The PDK used here is ASAP7 with modified .lib files: the timing, capacitance and power values were changed, while the .lef, .gds and wire RC files are unchanged. All results below are for the modified .lib, and differ from what the original PDK gives.

`src/rtl/ymat_fetch_pkg.sv`:
```
// Shared types and defaults for the Y-matrix fetch sequencer.
package ymat_fetch_pkg;

    localparam int unsigned ADDR_W_DEF     = 11;
    localparam int unsigned LINE_W_DEF     = 256;
    localparam int unsigned PTR_W_DEF      = 16;
    localparam int unsigned SLOTS_PER_LINE = 16;
    localparam int unsigned SLOT_W         = $clog2(SLOTS_PER_LINE);

    typedef enum logic [2:0] {
        IDLE,
        PTR_RD,
        PTR_WAIT,
        CALC,
        D1_RD,
        D2_RD,
        DATA_WAIT,
        RESP
    } fetchState_t;

    // Identifies which read a returning SRAM line belongs to.
    typedef enum logic [1:0] {
        TAG_NONE,
        TAG_PTR,
        TAG_D1,
        TAG_D2
    } rdTag_t;

endpackage

```
`src/rtl/ymat_fetch_ctrl_ptr_extract.sv`:
```
// ymat_ptr_extract: selects one pointer slot from a row-pointer line and
// derives the two data addresses plus the out-of-range flag.
module ymat_ptr_extract
    import ymat_fetch_pkg::*;
#(
    parameter int unsigned ADDR_W = ADDR_W_DEF,
    parameter int unsigned LINE_W = LINE_W_DEF,
    parameter int unsigned PTR_W  = PTR_W_DEF
) (
    input  logic [LINE_W-1:0] line,
    input  logic [SLOT_W-1:0] slot,
    output logic [ADDR_W-1:0] addr1,
    output logic [ADDR_W-1:0] addr2,
    output logic              err
);

    logic [PTR_W-1:0] ptr;

    always_comb begin
        ptr   = line[slot*PTR_W +: PTR_W];
        err   = |ptr[PTR_W-1:ADDR_W];
        addr1 = ptr[ADDR_W-1:0];
        addr2 = addr1 + ADDR_W'(1);
    end

endmodule

```
`src/rtl/ymat_fetch_ctrl.sv`:
```
// ymat_fetch_ctrl: Y-matrix SRAM read sequencer (row-pointer lookup, then two data reads).
// Optional macro YFC_DIRECT_EN: nonzero req_addr1/req_addr2 bypass the pointer lookup.
module ymat_fetch_ctrl
    import ymat_fetch_pkg::*;
#(
    parameter int unsigned ADDR_W   = ADDR_W_DEF,
    parameter int unsigned LINE_W   = LINE_W_DEF,
    parameter int unsigned PTR_W    = PTR_W_DEF,
    parameter int unsigned SRAM_LAT = 1
) (
    input  logic              clock,
    input  logic              reset,
    input  logic              req_valid,
    output logic              req_ready,
    input  logic [ADDR_W-1:0] req_row,
    input  logic [ADDR_W-1:0] req_addr1,
    input  logic [ADDR_W-1:0] req_addr2,
    output logic              sram_rd_en,
    output logic [ADDR_W-1:0] sram_rd_addr,
    input  logic [LINE_W-1:0] sram_rd_data,
    output logic              resp_valid,
    input  logic              resp_ready,
    output logic [ADDR_W-1:0] resp_addr1,
    output logic [ADDR_W-1:0] resp_addr2,
    output logic [LINE_W-1:0] resp_data1,
    output logic [LINE_W-1:0] resp_data2,
    output logic              resp_err,
    output logic              busy
);

    fetchState_t       state;
    rdTag_t            strobeTag;
    rdTag_t            landPipe [SRAM_LAT];
    rdTag_t            landTag;
    logic [LINE_W-1:0] ptrLine;
    logic [SLOT_W-1:0] slotReg;
    logic [ADDR_W-1:0] extAddr1;
    logic [ADDR_W-1:0] extAddr2;
    logic              extErr;

`ifndef YFC_DIRECT_EN
    logic unusedDirect;
    assign unusedDirect = ^{req_addr1, req_addr2};
`endif

    assign req_ready = (state == IDLE) && !reset;
    assign busy      = (state != IDLE);
    // Tag pipeline marks the cycle a strobed read's data is on sram_rd_data;
    // clearing it on reset drops any line still in flight.
    assign landTag   = landPipe[SRAM_LAT-1];

    ymat_ptr_extract #(
        .ADDR_W(ADDR_W),
        .LINE_W(LINE_W),
        .PTR_W (PTR_W)
    ) ptrExtract (
        .line (ptrLine),
        .slot (slotReg),
        .addr1(extAddr1),
        .addr2(extAddr2),
        .err  (extErr)
    );

    always_ff @(posedge clock) begin
        if (reset) begin
            state        <= IDLE;
            strobeTag    <= TAG_NONE;
            for (int unsigned i = 0; i < SRAM_LAT; i++) landPipe[i] <= TAG_NONE;
            ptrLine      <= '0;
            slotReg      <= '0;
            sram_rd_en   <= 1'b0;
            sram_rd_addr <= '0;
            resp_valid   <= 1'b0;
            resp_addr1   <= '0;
            resp_addr2   <= '0;
            resp_data1   <= '0;
            resp_data2   <= '0;
            resp_err     <= 1'b0;
        end else begin
            sram_rd_en  <= 1'b0;
            strobeTag   <= TAG_NONE;
            landPipe[0] <= strobeTag;
            for (int unsigned i = 1; i < SRAM_LAT; i++) landPipe[i] <= landPipe[i-1];
            if (landTag == TAG_D1) resp_data1 <= sram_rd_data;

            case (state)
                IDLE: begin
                    if (req_valid) begin
                        slotReg    <= req_row[SLOT_W-1:0];
                        resp_addr1 <= '0;
                        resp_addr2 <= '0;
                        resp_data1 <= '0;
                        resp_data2 <= '0;
                        resp_err   <= 1'b0;
`ifdef YFC_DIRECT_EN
                        if (req_addr1 != '0 || req_addr2 != '0) begin
                            resp_addr1   <= req_addr1;
                            resp_addr2   <= req_addr2;
                            sram_rd_en   <= 1'b1;
                            sram_rd_addr <= req_addr1;
                            strobeTag    <= TAG_D1;
                            state        <= D1_RD;
                        end else
`endif
                        begin
                            sram_rd_en   <= 1'b1;
                            sram_rd_addr <= req_row >> SLOT_W;
                            strobeTag    <= TAG_PTR;
                            state        <= PTR_RD;
                        end
                    end
                end
                PTR_RD: state <= PTR_WAIT;
                PTR_WAIT: begin
                    if (landTag == TAG_PTR) begin
                        ptrLine <= sram_rd_data;
                        state   <= CALC;
                    end
                end
                CALC: begin
                    if (extErr) begin
                        resp_err   <= 1'b1;
                        resp_valid <= 1'b1;
                        state      <= RESP;
                    end else begin
                        resp_addr1   <= extAddr1;
                        resp_addr2   <= extAddr2;
                        sram_rd_en   <= 1'b1;
                        sram_rd_addr <= extAddr1;
                        strobeTag    <= TAG_D1;
                        state        <= D1_RD;
                    end
                end
                D1_RD: begin
                    sram_rd_en   <= 1'b1;
                    sram_rd_addr <= resp_addr2;
                    strobeTag    <= TAG_D2;
                    state        <= D2_RD;
                end
                D2_RD: state <= DATA_WAIT;
                DATA_WAIT: begin
                    if (landTag == TAG_D2) begin
                        resp_data2 <= sram_rd_data;
                        resp_valid <= 1'b1;
                        state      <= RESP;
                    end
                end
                RESP: begin
                    if (resp_ready) begin
                        resp_valid <= 1'b0;
                        state      <= IDLE;
                    end
                end
                default: state <= IDLE;
            endcase
        end
    end

endmodule

```
`config.mk`:
```
export PLATFORM = asap7
export DESIGN_NAME = ymat_fetch_ctrl
export DESIGN_NICKNAME = d
export VERILOG_FILES = /design/src/rtl/ymat_fetch_pkg.sv /design/src/rtl/ymat_fetch_ctrl_ptr_extract.sv /design/src/rtl/ymat_fetch_ctrl.sv
export SDC_FILE = /design/constraint.sdc
export NUM_CORES = 2
export LEC_CHECK = 0
export ABC_AREA = 1
export BUFFER_PORTS_ARGS = -buffer_cell BUFx2_ASAP7_75t_R
export CORE_ASPECT_RATIO = 1.75
export CORE_MARGIN = 2
export CORE_UTILIZATION = 30
export CORNER = WC
export DETAILED_ROUTE_END_ITERATION = 8
export GPL_TIMING_DRIVEN = 0
export PLACE_DENSITY = 0.46
export SLEW_MARGIN = 20
export SYNTH_ARGS = -nofsm -noshare
export SYNTH_HDL_FRONTEND = slang
export SYNTH_SLANG_ARGS = --single-unit
export WC_NLDM_LIB_FILES = /design/modified/asap7sc7p5t_AO_RVT_SS_nldm_211120.lib /design/modified/asap7sc7p5t_INVBUF_RVT_SS_nldm_220122.lib /design/modified/asap7sc7p5t_OA_RVT_SS_nldm_211120.lib /design/modified/asap7sc7p5t_SIMPLE_RVT_SS_nldm_211120.lib /design/modified/asap7sc7p5t_SEQ_RVT_SS_nldm_220123.lib
```
`constraint.sdc`:
```
# times in ps, capacitances in fF
create_clock -name clock -period 480 [get_ports clock]
set_input_delay 0 -clock clock [delete_from_list [all_inputs] [get_ports clock]]
set_output_delay 0 -clock clock [all_outputs]
set_load 0.5 [all_outputs]
```
`asap7_excerpts/config.mk`:
```
# From asap7/config.mk (excerpt)
# A value set with ?= is a default, which the design's own settings replace.
export DONT_USE_CELLS          = *x1p*_ASAP7* *xp*_ASAP7*
export DONT_USE_CELLS          += SDF* ICG*
export PLACE_DENSITY ?= 0.60
export MIN_ROUTING_LAYER       ?= M2
export MIN_CLK_ROUTING_LAYER   ?= M4
export MAX_ROUTING_LAYER       ?= M7
```
`asap7_excerpts/tech.lef`:
```
# From asap7/lef/asap7_tech_1x_201209.lef (excerpt)
LAYER M1
  TYPE ROUTING ;
  DIRECTION VERTICAL ;
  PITCH 0.036 ;
  WIDTH 0.018 ;
END M1
LAYER M2
  TYPE ROUTING ;
  DIRECTION HORIZONTAL ;
  WIDTH 0.018 ;
  PITCH 0.045 0.036 ;
END M2
LAYER M3
  TYPE ROUTING ;
  DIRECTION VERTICAL ;
  PITCH 0.036 ;
  WIDTH 0.018 ;
END M3
LAYER M4
  TYPE ROUTING ;
  DIRECTION HORIZONTAL ;
  PITCH 0.048 ;
  WIDTH 0.024 ;
END M4
LAYER M5
  TYPE ROUTING ;
  DIRECTION VERTICAL ;
  PITCH 0.048 ;
  WIDTH 0.024 ;
END M5
LAYER M6
  TYPE ROUTING ;
  DIRECTION HORIZONTAL ;
  PITCH 0.064 ;
  WIDTH 0.032 ;
END M6
LAYER M7
  TYPE ROUTING ;
  DIRECTION VERTICAL ;
  PITCH 0.064 ;
  WIDTH 0.032 ;
  TYPE ROUTING ;
  DIRECTION VERTICAL ;
END M7
# From asap7/lef/asap7sc7p5t_28_R_1x_220121a.lef (excerpt)
SITE asap7sc7p5t
  CLASS CORE ;
  SIZE 0.054 BY 0.270 ;
END asap7sc7p5t
```
`asap7_excerpts/setRC.tcl`:
```
# From asap7/setRC.tcl (excerpt)
# Resistance in kohm and capacitance in fF, per um of wire. Final timing uses extracted values instead.
set_layer_rc -layer M2 -resistance 4.62311E-02 -capacitance 1.84542E-01
set_layer_rc -layer M3 -resistance 3.63251E-02 -capacitance 1.53955E-01
set_layer_rc -layer M4 -resistance 2.03083E-02 -capacitance 1.89434E-01
set_layer_rc -layer M5 -resistance 1.93005E-02 -capacitance 1.71593E-01
set_layer_rc -layer M6 -resistance 1.18619E-02 -capacitance 1.76146E-01
set_layer_rc -layer M7 -resistance 1.25311E-02 -capacitance 1.47030E-01
set_wire_rc -signal -resistance 3.23151E-02 -capacitance 1.73323E-01
set_wire_rc -clock -resistance 5.13971E-02 -capacitance 1.44549E-01
```
`asap7_excerpts/modified/cells.lib`:
```
/* modified .lib (not the original values) */
/* Excerpt of the modified library that the flow read. Cells: for some kinds of gate, the type with
   the most total area after synthesis. It also covers part of the worst setup path after synthesis.
   Some of that path's arcs have their delay table, with only the index points near the path's slews
   and loads. The other tables are samples, cut to their first index points. All files have the
   units and conditions of the first. Everything else is left out. */
/* /design/modified/asap7sc7p5t_AO_RVT_SS_nldm_211120.lib (modified) */
library (asap7sc7p5t_AO_RVT_SS_nldm_211120) {
  delay_model : table_lookup;
  capacitive_load_unit (1,ff);
  leakage_power_unit : "1pW";
  time_unit : "1ps";
  voltage_unit : "1V";
  nom_voltage : 0.63;
  lu_table_template (delay_template_7x7_x1) {
    variable_1 : input_net_transition;
    variable_2 : total_output_net_capacitance;
  }
  power_lut_template (power_template_7x7_x1) {
    variable_1 : input_transition_time;
    variable_2 : total_output_net_capacitance;
  }
  cell (AO21x1_ASAP7_75t_R) {
    area : 0.08748;
    leakage_power () {
      value : 973.298;
    }
    pin (Y) {
      direction : output;
      function : "(A1 * A2) + (B)";
      max_capacitance : 46.08;
      internal_power () {
        related_pin : "B";
        when : "(!A1 * !A2)";
        rise_power (power_template_7x7_x1) {
          index_1 ("5, 10");
          index_2 ("0.72, 1.44");
          values ( \
            "0.0536688, 0.0554294", \
            "0.0521142, 0.0539429" \
          );
        }
      }
    }
    pin (A1) {
      direction : input;
      capacitance : 0.40646;
      rise_capacitance : 0.40646;
      fall_capacitance : 0.400577;
    }
    pin (A2) {
      direction : input;
      capacitance : 0.417319;
      rise_capacitance : 0.417131;
      fall_capacitance : 0.417319;
    }
    pin (B) {
      direction : input;
      capacitance : 0.418021;
      rise_capacitance : 0.415019;
      fall_capacitance : 0.418021;
    }
  }
  cell (AO21x2_ASAP7_75t_R) {
    area : 0.10206;
    pin (Y) {
      direction : output;
      function : "(A1 * A2) + (B)";
      max_capacitance : 92.16;
      timing () {
        related_pin : "A2";
        timing_sense : positive_unate;
        timing_type : combinational;
        cell_fall (delay_template_7x7_x1) {
          index_1 ("20, 40");
          index_2 ("2.88, 5.76");
          values ( \
            "33.8346, 40.3517", \
            "38.4697, 44.7767" \
          );
        }
      }
    }
    pin (A1) {
      direction : input;
      capacitance : 0.406813;
      rise_capacitance : 0.406813;
      fall_capacitance : 0.401339;
    }
    pin (A2) {
      direction : input;
      capacitance : 0.418452;
      rise_capacitance : 0.418452;
      fall_capacitance : 0.41837;
    }
    pin (B) {
      direction : input;
      capacitance : 0.418928;
      rise_capacitance : 0.415962;
      fall_capacitance : 0.418928;
    }
  }
}
/* /design/modified/asap7sc7p5t_INVBUF_RVT_SS_nldm_220122.lib (modified) */
library (asap7sc7p5t_INVBUF_RVT_SS_nldm_211120) {
  lu_table_template (delay_template_7x7_x1) {
    variable_1 : input_net_transition;
    variable_2 : total_output_net_capacitance;
  }
  cell (BUFx2_ASAP7_75t_R) {
    area : 0.0729;
    leakage_power () {
      value : 1320.13;
    }
    pin (Y) {
      direction : output;
      function : "A";
      max_capacitance : 92.16;
    }
    pin (A) {
      direction : input;
      capacitance : 0.37481;
      rise_capacitance : 0.37481;
      fall_capacitance : 0.374718;
    }
  }
  cell (BUFx3_ASAP7_75t_R) {
    area : 0.08748;
    pin (Y) {
      direction : output;
      function : "A";
      max_capacitance : 92.16;
      timing () {
        related_pin : "A";
        timing_sense : positive_unate;
        timing_type : combinational;
        cell_rise (delay_template_7x7_x1) {
          index_1 ("10, 20");
          index_2 ("1.44, 2.88, 5.76");
          values ( \
            "28.5295, 33.1153, 41.2943", \
            "33.1146, 37.6701, 45.8377" \
          );
        }
      }
    }
    pin (A) {
      direction : input;
      capacitance : 0.434903;
      rise_capacitance : 0.434865;
      fall_capacitance : 0.434903;
    }
  }
  cell (INVx1_ASAP7_75t_R) {
    area : 0.04374;
    leakage_power () {
      value : 466.724;
    }
    pin (Y) {
      direction : output;
      function : "!A";
      max_capacitance : 46.08;
    }
    pin (A) {
      direction : input;
      capacitance : 0.54404;
      rise_capacitance : 0.54404;
      fall_capacitance : 0.543425;
    }
  }
  cell (INVx2_ASAP7_75t_R) {
    area : 0.05832;
    pin (Y) {
      direction : output;
      function : "!A";
      max_capacitance : 92.16;
      timing () {
        related_pin : "A";
        timing_sense : negative_unate;
        timing_type : combinational;
        cell_rise (delay_template_7x7_x1) {
          index_1 ("10, 20, 40");
          index_2 ("1.44, 2.88, 5.76");
          values ( \
            "13.4604, 19.3117, 30.7315", \
            "17.7489, 23.8481, 35.2625", \
            "23.4977, 32.0328, 44.4823" \
          );
        }
      }
    }
    pin (A) {
      direction : input;
      capacitance : 1.0428;
      rise_capacitance : 1.0428;
      fall_capacitance : 1.04119;
    }
  }
}
/* /design/modified/asap7sc7p5t_OA_RVT_SS_nldm_211120.lib (modified) */
library (asap7sc7p5t_OA_RVT_SS_nldm_211120) {
  lu_table_template (delay_template_7x7_x1) {
    variable_1 : input_net_transition;
    variable_2 : total_output_net_capacitance;
  }
  cell (OA211x2_ASAP7_75t_R) {
    area : 0.11664;
    leakage_power () {
      value : 1436.62;
    }
    pin (Y) {
      direction : output;
      function : "(A1 * B * C) + (A2 * B * C)";
      max_capacitance : 92.16;
      timing () {
        related_pin : "A2";
        timing_sense : positive_unate;
        timing_type : combinational;
        cell_rise (delay_template_7x7_x1) {
          index_1 ("40, 80, 160");
          index_2 ("1.44, 2.88, 5.76");
          values ( \
            "36.3456, 41.2532, 49.5236", \
            "44.3365, 49.3498, 57.6534", \
            "54.9602, 60.0797, 68.5822" \
          );
        }
      }
    }
    pin (A1) {
      direction : input;
      capacitance : 0.420842;
      rise_capacitance : 0.41855;
      fall_capacitance : 0.420842;
    }
    pin (A2) {
      direction : input;
      capacitance : 0.447705;
      rise_capacitance : 0.447705;
      fall_capacitance : 0.447286;
    }
    pin (B) {
      direction : input;
      capacitance : 0.339396;
      rise_capacitance : 0.339396;
      fall_capacitance : 0.33474;
    }
    pin (C) {
      direction : input;
      capacitance : 0.348895;
      rise_capacitance : 0.348895;
      fall_capacitance : 0.34249;
    }
  }
}
/* /design/modified/asap7sc7p5t_SIMPLE_RVT_SS_nldm_211120.lib (modified) */
library (asap7sc7p5t_SIMPLE_RVT_SS_nldm_211120) {
  lu_table_template (delay_template_7x7_x1) {
    variable_1 : input_net_transition;
    variable_2 : total_output_net_capacitance;
  }
  power_lut_template (power_template_7x7_x1) {
    variable_1 : input_transition_time;
    variable_2 : total_output_net_capacitance;
  }
  cell (AND3x1_ASAP7_75t_R) {
    area : 0.08748;
    leakage_power () {
      value : 1040.38;
    }
    pin (Y) {
      direction : output;
      function : "(A * B * C)";
      max_capacitance : 46.08;
      internal_power () {
        related_pin : "C";
        rise_power (power_template_7x7_x1) {
          index_1 ("5, 10");
          index_2 ("0.72, 1.44, 2.88");
          values ( \
            "0.0525011, 0.0544521, 0.0564582", \
            "0.0512482, 0.0531558, 0.0551598" \
          );
        }
      }
    }
    pin (A) {
      direction : input;
      capacitance : 0.384068;
      rise_capacitance : 0.382932;
      fall_capacitance : 0.384068;
    }
    pin (B) {
      direction : input;
      capacitance : 0.357793;
      rise_capacitance : 0.357793;
      fall_capacitance : 0.351389;
    }
    pin (C) {
      direction : input;
      capacitance : 0.35724;
      rise_capacitance : 0.35724;
      fall_capacitance : 0.349598;
    }
  }
  cell (AND3x2_ASAP7_75t_R) {
    area : 0.10206;
    pin (Y) {
      direction : output;
      function : "(A * B * C)";
      max_capacitance : 92.16;
      timing () {
        related_pin : "A";
        timing_sense : positive_unate;
        timing_type : combinational;
        cell_rise (delay_template_7x7_x1) {
          index_1 ("10, 20, 40");
          index_2 ("2.88, 5.76");
          values ( \
            "35.4634, 43.8556", \
            "37.4729, 45.7721", \
            "42.2194, 50.5254" \
          );
        }
      }
    }
    pin (A) {
      direction : input;
      capacitance : 0.383648;
      rise_capacitance : 0.383527;
      fall_capacitance : 0.383648;
    }
    pin (B) {
      direction : input;
      capacitance : 0.356637;
      rise_capacitance : 0.356637;
      fall_capacitance : 0.349974;
    }
    pin (C) {
      direction : input;
      capacitance : 0.379555;
      rise_capacitance : 0.379555;
      fall_capacitance : 0.372144;
    }
  }
  cell (NAND2x1_ASAP7_75t_R) {
    area : 0.08748;
    leakage_power () {
      value : 1009.7;
    }
    pin (Y) {
      direction : output;
      function : "(!A) + (!B)";
      max_capacitance : 46.08;
    }
    pin (A) {
      direction : input;
      capacitance : 0.702923;
      rise_capacitance : 0.702923;
      fall_capacitance : 0.678239;
    }
    pin (B) {
      direction : input;
      capacitance : 0.702577;
      rise_capacitance : 0.702508;
      fall_capacitance : 0.702577;
    }
  }
  cell (NAND2x2_ASAP7_75t_R) {
    area : 0.1458;
    pin (Y) {
      direction : output;
      function : "(!A) + (!B)";
      max_capacitance : 92.16;
      timing () {
        related_pin : "A";
        timing_sense : negative_unate;
        timing_type : combinational;
        cell_fall (delay_template_7x7_x1) {
          index_1 ("20, 40, 80");
          index_2 ("1.44, 2.88, 5.76");
          values ( \
            "11.4495, 14.1841, 19.2389", \
            "14.2893, 17.5942, 23.3427", \
            "18.1543, 22.468, 29.591" \
          );
        }
      }
    }
    pin (A) {
      direction : input;
      capacitance : 1.36133;
      rise_capacitance : 1.36133;
      fall_capacitance : 1.31505;
    }
    pin (B) {
      direction : input;
      capacitance : 1.45232;
      rise_capacitance : 1.45232;
      fall_capacitance : 1.45057;
    }
  }
  cell (NOR2x1_ASAP7_75t_R) {
    area : 0.08748;
    leakage_power () {
      value : 1420.16;
    }
    pin (Y) {
      direction : output;
      function : "(!A * !B)";
      max_capacitance : 46.08;
      timing () {
        related_pin : "A";
        timing_sense : negative_unate;
        timing_type : combinational;
        cell_rise (delay_template_7x7_x1) {
          index_1 ("5, 10, 20");
          index_2 ("0.72, 1.44");
          values ( \
            "13.8053, 18.4089", \
            "15.421, 20.0588", \
            "18.2182, 22.8906" \
          );
        }
      }
    }
    pin (A) {
      direction : input;
      capacitance : 0.799174;
      rise_capacitance : 0.776128;
      fall_capacitance : 0.799174;
    }
    pin (B) {
      direction : input;
      capacitance : 0.812306;
      rise_capacitance : 0.812306;
      fall_capacitance : 0.810841;
    }
  }
  cell (OR4x1_ASAP7_75t_R) {
    area : 0.10206;
    leakage_power () {
      value : 640.429;
    }
    pin (Y) {
      direction : output;
      function : "(A) + (B) + (C) + (D)";
      max_capacitance : 46.08;
      timing () {
        related_pin : "A";
        timing_sense : positive_unate;
        timing_type : combinational;
        cell_rise (delay_template_7x7_x1) {
          index_1 ("5, 10, 20");
          index_2 ("0.72, 1.44, 2.88");
          values ( \
            "22.6198, 28.3458, 39.3155", \
            "24.8187, 30.5458, 41.5752", \
            "28.9676, 34.7065, 45.6085" \
          );
        }
      }
    }
    pin (A) {
      direction : input;
      capacitance : 0.537368;
      rise_capacitance : 0.537368;
      fall_capacitance : 0.534635;
    }
    pin (B) {
      direction : input;
      capacitance : 0.494584;
      rise_capacitance : 0.488377;
      fall_capacitance : 0.494584;
    }
    pin (C) {
      direction : input;
      capacitance : 0.490677;
      rise_capacitance : 0.483009;
      fall_capacitance : 0.490677;
    }
    pin (D) {
      direction : input;
      capacitance : 0.509198;
      rise_capacitance : 0.499832;
      fall_capacitance : 0.509198;
    }
  }
  cell (XNOR2x2_ASAP7_75t_R) {
    area : 0.16038;
    leakage_power () {
      value : 2066.37;
    }
    pin (Y) {
      direction : output;
      function : "(A * B) + (!A * !B)";
      max_capacitance : 92.16;
      timing () {
        related_pin : "A";
        timing_sense : positive_unate;
        timing_type : combinational;
        when : "B";
        cell_rise (delay_template_7x7_x1) {
          index_1 ("5, 10");
          index_2 ("1.44, 2.88");
          values ( \
            "23.8472, 28.2482", \
            "24.8368, 29.2394" \
          );
        }
      }
    }
    pin (A) {
      direction : input;
      capacitance : 0.857081;
      rise_capacitance : 0.856308;
      fall_capacitance : 0.857081;
    }
    pin (B) {
      direction : input;
      capacitance : 0.815851;
      rise_capacitance : 0.815851;
      fall_capacitance : 0.734966;
    }
  }
}
/* /design/modified/asap7sc7p5t_SEQ_RVT_SS_nldm_220123.lib (modified) */
library (asap7sc7p5t_SEQ_RVT_SS_nldm_220123) {
  lu_table_template (delay_template_7x7) {
    variable_1 : input_net_transition;
    variable_2 : total_output_net_capacitance;
  }
  power_lut_template (passive_power_template_7x1) {
    variable_1 : input_transition_time;
  }
  cell (DFFHQNx1_ASAP7_75t_R) {
    area : 0.2916;
    leakage_power () {
      value : 2613.04;
    }
    pin (QN) {
      direction : output;
      function : "IQN";
      max_capacitance : 46.08;
      timing () {
        related_pin : "CLK";
        timing_sense : non_unate;
        timing_type : rising_edge;
        cell_rise (delay_template_7x7) {
          index_1 ("5, 10");
          index_2 ("1.44, 2.88, 5.76");
          values ( \
            "86.4842, 100.623, 124.479", \
            "88.5202, 102.666, 126.517" \
          );
        }
      }
    }
    pin (CLK) {
      direction : input;
      capacitance : 0.375176;
      rise_capacitance : 0.375116;
      fall_capacitance : 0.375176;
      internal_power () {
        when : "(!D * !QN)";
        fall_power (passive_power_template_7x1) {
          index_1 ("5, 10");
          values ( \
            "0.270781, 0.269519" \
          );
        }
      }
    }
    pin (D) {
      direction : input;
      capacitance : 0.44077;
      rise_capacitance : 0.44077;
      fall_capacitance : 0.435672;
    }
    ff (IQN,IQNN) {
      clocked_on : "CLK";
      next_state : "!D";
    }
  }
}
```
Results with the modified .lib:
Word-level counts from Yosys, hierarchy flattened:

Memory sizes are Yosys's and may differ from the RTL's.
Cells that the tools add are included.

* output and inout bits: 550
* logic and storage cells: 85
* register bits after elaboration: 813
* input port bits: 293
* memories: 1
* memory bits (writable): 2

* mux-type cells: 36
* eq/ne operators: 16
* reductions and logical operators: 18
* shift operators: 1
* add/sub/neg operators: 1

Memory list
* landPipe: words 1, bits a word 2, rd ports 1, clocked after Yosys merged registers in 0, write ports 1, RTL line ymat_fetch_ctrl.sv:33 `rdTag_t landPipe [SRAM_LAT];`

Operators by type and width (count)
* 256-bit two-way mux: 5
* 256-bit case mux with 2 select lines: 1
* 256-bit by 9-bit variable part select with 16-bit output: 1
* 11-bit two-way mux: 4
* 11-bit case mux with 2 select lines: 2
* 11-bit case mux with 3 select lines: 1
* 3-bit case mux with 8 select lines: 1
* 3-bit equality test (second input constant): 4
* 3-bit two-way mux: 4
* 2-bit != test (second input constant): 6
* 3-bit AND reduction: 4
* 11-bit by 1-bit adder with 11-bit output (second input constant): 1
* 1-bit two-way mux: 11
* 3-bit nonzero test: 3
* 4-bit AND reduction: 2
* 3-bit by 2-bit equality test with 1-bit output (second input constant): 2
* 2-bit two-way mux: 3
* 1-bit case mux with 3 select lines: 2
* 2-bit case mux with 3 select lines: 1
* 5-bit OR reduction: 1
* 2-bit equality test (second input constant): 2
* 2-bit AND reduction: 2
* 2-bit nonzero test: 2
* 3-bit by 1-bit equality test with 1-bit output (second input constant): 1
* 6 further kinds: 6

Longest topological paths before layout:

An unclocked memory read counts as a cell.

* depth after elaboration: 5
* depth in mapped cells: 15
* mapped depth without buffers: 12

Hierarchy:

From an unflattened synthesis, not the netlist that was laid out.

* cell total of the unflattened synthesis: 5259
* area total of the unflattened synthesis: 606.543 sq um

Modules (own cells, without submodules)
* ymat_fetch_ctrl: times used 1, sequential area each 237.654 sq um, area an instance 555.308 sq um, cells an instance 4721
* ymat_ptr_extract: times used 1, sequential area each 0.000 sq um, area an instance 51.234 sq um, cells an instance 538

Worst setup path after synthesis:

Ideal clock, no wire load.

* kind: register to register
* start: register state[0]
* end: register resp_data2[100]
* stages on the path, launching flop included: 11
* data required time: 448.7 ps
* path slack: 24.2 ps
* period minus slack after synthesis: 455.8 ps
* path buffers: 3
* setup time: 31.3 ps
* data arrival time: 424.5 ps
* path through: DFFHQNx1 > NAND2x2 > INVx2 > AND3x2 > INVx2 > AO21x2 > INVx2 > BUFx4f > BUFx2 > OA211x2 > BUFx3

* longest elaborated chain between the ends: 3
* elaborated cells on any way between the ends: 7
* those cells by class: eq/ne (3); mux (1); reduce/logical (3)

Ends and longest elaborated chain
* from (decl): RTL line ymat_fetch_ctrl.sv:31 `fetchState_t state;`
* from (signal assigned): RTL line ymat_fetch_ctrl.sv:66 `state <= IDLE;`
* from (signal assigned): RTL line ymat_fetch_ctrl.sv:109 `state <= PTR_RD;`
* from (signal assigned): RTL line ymat_fetch_ctrl.sv:113 `PTR_RD: state <= PTR_WAIT;`
* 3-bit equality test or 3-bit zero test (tied branches): RTL line ymat_fetch_ctrl.sv:86 `case (state)`
* 2-bit != test (no line) or 2-bit nonzero test (tied branches)
* 3-bit AND reduction (no line)
* to (signal assigned): RTL line ymat_fetch_ctrl.sv:143 `resp_data2 <= sram_rd_data;`
* to (decl): RTL line ymat_fetch_ctrl.sv:26 `output logic [LINE_W-1:0] resp_data2,`

Parallel ways exist; a longest one is shown, timed or not.
A chain may end at the register's enable or synchronous reset.

Worst setup path after layout:

* start: register state[0]
* end: register resp_data2[164]

The elaborated chain is that of the path after synthesis.

Use of the excerpt's cells after synthesis:

Instances and area
* DFFHQNx1: count 815, area 237.654 sq um
* AO21x1: count 797, area 69.722 sq um
* AND3x1: count 533, area 46.627 sq um
* BUFx2: count 622, area 45.344 sq um
* OA211x2: count 294, area 34.292 sq um
* BUFx3: count 306, area 26.769 sq um
* INVx1: count 606, area 26.506 sq um
* NOR2x1: count 263, area 23.007 sq um
* NAND2x1: count 127, area 11.110 sq um
* OR4x1: count 36, area 3.674 sq um
* INVx2: count 8, area 0.467 sq um
* XNOR2x2: count 1, area 0.160 sq um
* NAND2x2: count 1, area 0.146 sq um
* AND3x2: count 1, area 0.102 sq um
* AO21x2: count 1, area 0.102 sq um
* other types (19): count 529, area 55.754 sq um
* total: count 4940, area 581.436 sq um

Cell delays on the worst setup path before layout:

Ideal clock, no wire load.

* kind: register to register
* launch clock arrival: 0.0 ps

Arcs
* DFFHQNx1: timing arc CLK->QN, edges rise->rise, input transition 0.0 ps, output load 3.32 fF, cell delay 102.3 ps, output arrival 102.3 ps
* NAND2x2: timing arc A->Y, edges rise->fall, input transition 73.2 ps, output load 2.27 fF, cell delay 19.9 ps, output arrival 122.1 ps
* INVx2: timing arc A->Y, edges fall->rise, input transition 20.0 ps, output load 3.25 fF, cell delay 25.3 ps, output arrival 147.4 ps
* AND3x2: timing arc A->Y, edges rise->rise, input transition 33.6 ps, output load 3.75 fF, cell delay 43.2 ps, output arrival 190.6 ps
* INVx2: timing arc A->Y, edges rise->fall, input transition 29.1 ps, output load 2.29 fF, cell delay 21.6 ps, output arrival 212.2 ps
* AO21x2: timing arc A2->Y, edges fall->fall, input transition 22.2 ps, output load 4.68 fF, cell delay 38.4 ps, output arrival 250.6 ps
* INVx2: timing arc A->Y, edges fall->rise, input transition 25.2 ps, output load 1.95 fF, cell delay 21.6 ps, output arrival 272.2 ps
* BUFx4f: timing arc A->Y, edges rise->rise, input transition 25.3 ps, output load 4.17 fF, cell delay 40.1 ps, output arrival 312.3 ps
* BUFx2: timing arc A->Y, edges rise->rise, input transition 25.8 ps, output load 4.48 fF, cell delay 51.9 ps, output arrival 364.2 ps
* OA211x2: timing arc A2->Y, edges rise->rise, input transition 45.8 ps, output load 0.43 fF, cell delay 34.1 ps, output arrival 398.2 ps
* BUFx3: timing arc A->Y, edges rise->rise, input transition 12.0 ps, output load 0.44 fF, cell delay 26.2 ps, output arrival 424.5 ps

* data arrival time: 424.5 ps
* data required time: 448.7 ps
* path slack: 24.2 ps

Results with the modified .lib:
==> impl_results.md <==
- Cell Area, Synth: around 580 um^2
- Synth cell types: 34
- H-Tree Depth: 2
- # clock sinks: 815
- Nets@finish: 7,144
- DR vias: just over 50,000
- Fmax: around 1900 MHz
- GPL Wtd Cong: 0.572
- Core box area: 0.00193 mm^2
- CP Capture Type: flip-flop
- Placed cell count: ~6,300
- WS Path Type: reg -> reg
- Drt initial violations: 835
- Pin count of the biggest net entering global routing: 22
- GRT overflow: 0
- Die Ht: 62.2 um
- M3 WL: roughly 12 mm
- Fin Clk Skew: 15.2 ps
- Synthesized area per cell: about 0.12 um^2
- VDD IR max: 2.08 mV
- PwrDens: 5300 mW/mm^2
- Diode count: 0
- Post-DR vias/cell: slightly below 7
- CTS Root Cell: BUFx16f
- Total detailed-routing wirelength: 23.8 mm
- 1st-pass router iterations: 4
- Worst Setup Start Kind: flip-flop
- Leak: 8.82 uW
- Worst Setup EP: resp_data2[164]
- R2R cell count: 11
- Die area: 0.00232 mm^2
- CTS buffer count: 54
- Synth Flop Type: DFFHQNx1
- Die W: between 30 and 40 um
- Vias in the first global route: 45,300
- Hold Crit Class: in -> reg
- Sequential element share of the synthesized area: 0.409
- RSZ-0062 raised after global routing: yes
- Reg2reg end: resp_data2[164]
- Ys Warns: 1
- Final Hold Fails: 0
- Clock slew at reported path FFs: 25 ps
- Period Utilization, post-route: 1.10
- Failing checks: negative setup slack
- M4 wire length: 2.01 mm
- Crit path DAT: 664 ps
- Starting Density: 0.302
- Complex-gate fraction of the synthesized area: 0.226
- Post-Layout Cell Count: between 7,000 and 8,000
- Fin util: 0.406
- Worst-Skew Late Latency: 152 ps
- Row cnt: 215
- Drt drc: 0
- Slew margin rel.: 0.479
- Origin of the worst setup path: state[0]
- Worst Tran Pin Value: 167 ps
- I/O Buffers: between 800 and 900
- First-pass GRT wire length: 32.1 mm
- Syn nets: between 5,000 and 6,000
- FFs w/ async S/R, synth: 0
- R2R Path Start: state[0]
- Adder-cell share of the synthesized area: 0
- Area Growth Syn to Fin: 34.8%
- # setup viols final: 514
- Post-route setup slack: -47.0 ps
- Post-synthesis register bit count: 815
- Wire per inst: 3.20 um
- Tot Pwr: ~4100 uW
- Max Cap Violations: 0
- CP max FO: 10
- CTS tree: built
- Status: finished with violations
- Slew Limit Fails: 0
- Wl on M2: 8.82 mm
- Largest family of logic cells by synthesized area: compound AO/OA/AOI/OAI gates
- Io pins: 843
- Total track usage: 0.117
- Share of cells above drive strength 1: 0.508
- Cells after Synth: about 4,900
- Crit path required time: 617 ps
- Fraction of synthesized cell area in xor and xnor cells: 0.000552
- Register-to-register setup slack: -47 ps
- Clk buf depth: 3
- ANT nets after route: 0
- Simple-gate portion of the synthesized area: 0.188
- Fin crit period: 527 ps
- DP HPWL: around 18 mm
==> kinds of logic (layout without fill, tap and decap cells) <==
| logic type | count (synthesis) | count (layout) |
|---|---|---|
| XOR/XNOR | 2 | 2 |
| flip-flops | 815 | 815 |
| buffers and inverters | 1568 | 3524 |
| AO/OA/AOI/OAI | 1326 | 1326 |
| AND/OR/NAND/NOR | 1229 | 1229 |
==> critical path, stage by stage (launching register included) <==
cell,delay (ps)
DFFHQNx1,107
BUFx6f,49
AND3x4,38
INVx4,17
NOR2x2,15
AO21x2,48
BUFx6f,45
BUFx12f,34
BUFx12f,48
AO21x1,25
OA211x2,41
BUFx6f,31
==> how the worst min path moves through the flow <==
stage,depth (start not counted),startpoint,slack [ps],to
after floorplan,1,req_row[2],7,slotReg[2]
after global placement,2,req_row[3],39,slotReg[3]
after detailed placement,2,req_row[1],39,slotReg[1]
after CTS,6,req_row[0],0.4,slotReg[0]
after global routing,6,req_row[2],6,slotReg[2]
final,6,req_row[2],21,slotReg[2]
==> metal layers <==
| layer | global-route usage | vias up | share of wire |
|---|---|---|---|
| M6 | 0 | 2 | 0 |
| M2 | 0.243 | 27800 | 0.37 |
| M5 | 0.0258 | 2 | 0.034 |
| M7 | 0 | - | 0.000042 |
| M1 | - | 19400 | - |
| M4 | 0.0383 | 533 | 0.084 |
| M3 | 0.258 | 2692 | 0.51 |
==> placed cells by master (no fill, tap or decap), types with 5 or more instances in the layout <==
cell and n:
BUFx2 2423, DFFHQNx1 815, AO21x1 797, INVx1 599, AND3x1 533, OA211x2 294
NOR2x1 260, AND2x2 239, AOI21x1 167, BUFx6f 160, BUFx3 136, NAND2x1 110
BUFx12f 65, BUFx24 52, OAI21x1 40, OR4x1 36, BUFx4f 33, NAND2x2 18
OA21x2 18, AND4x1 16, INVx2 15, INVx3 13, INVx4 11, NAND3x1 9
BUFx16f 5
==> cells in the mapped netlist (2+ instances only) <==
library cell / instances / area, um^2
AND2x2: 240 / 21.0
AND3x1: 533 / 46.6
AND4x1: 16 / 1.63
AO21x1: 797 / 69.7
AO32x1: 4 / 0.467
AOI21x1: 167 / 19.5
AOI22x1: 2 / 0.292
BUFx2: 622 / 45.3
BUFx3: 306 / 26.8
BUFx4f: 7 / 0.816
BUFx6f: 16 / 2.33
DFFHQNx1: 815 / 238
INVx1: 606 / 26.5
INVx2: 8 / 0.467
NAND2x1: 127 / 11.1
NAND3x1: 10 / 1.60
NOR2x1: 263 / 23.0
OA211x2: 294 / 34.3
OA21x2: 18 / 1.84
OAI21x1: 40 / 4.67
OR4x1: 36 / 3.67
==> power breakdown <==
| group | switching (uW) | internal, uW | total, uW | leakage (uW) |
|---|---|---|---|---|
| clock | 549 | 578 | 1130 | 0.421 |
| combinational | 979 | 818 | 1800 | 6.66 |
| sequential | 56.2 | 1160 | 1220 | 1.74 |
==> layout make-up <==
cell class / instances / area (um^2)
Buffer: 906 / 88.7
Clock buffer: 69 / 25.4
Clock inverter: 32 / 2.67
Fill cell: 9875 / 1140
Inverter: 615 / 27.6
Multi-Input combinational cell: 2557 / 243
Sequential cell: 815 / 238
Tap cell: 538 / 15.7
Timing Repair Buffer: 1902 / 143
==> what timing repair did <==
action                                   CTS  global route
gates cloned                               7            16
hold buffers                            1039             1
setup buffers                              3            16
hold endpoints to repair                 803             1
pin swaps                                  3            12
gates resized for setup                  237           272
endpoints found under the setup margin   809           798
==> per-stage QoR <==
stage,setup slack (ps),instance area (um^2),hold WS (ps),TNS [ps]
6_report,-47.0,784,20.9,-9240
5_1_grt,-60.5,784,5.97,-17750
4_1_cts,-37.3,771,0.350,-21801
3_5_place_dp,-121,657,39.3,-61891
3_3_place_gp,-121,657,39.3,-63230
2_1_floorplan,24.2,581,7.01,0
==> flip-flops by register name (all words and copies together), names as in the netlist, 3 cells and up <==
name and flops:
ptrLine 256, resp_data1 256, resp_data2 256, resp_addr1 11, resp_addr2 11, sram_rd_addr 11, slotReg 4, state 3
No activity file was read; power rests on OpenSTA's default activity.
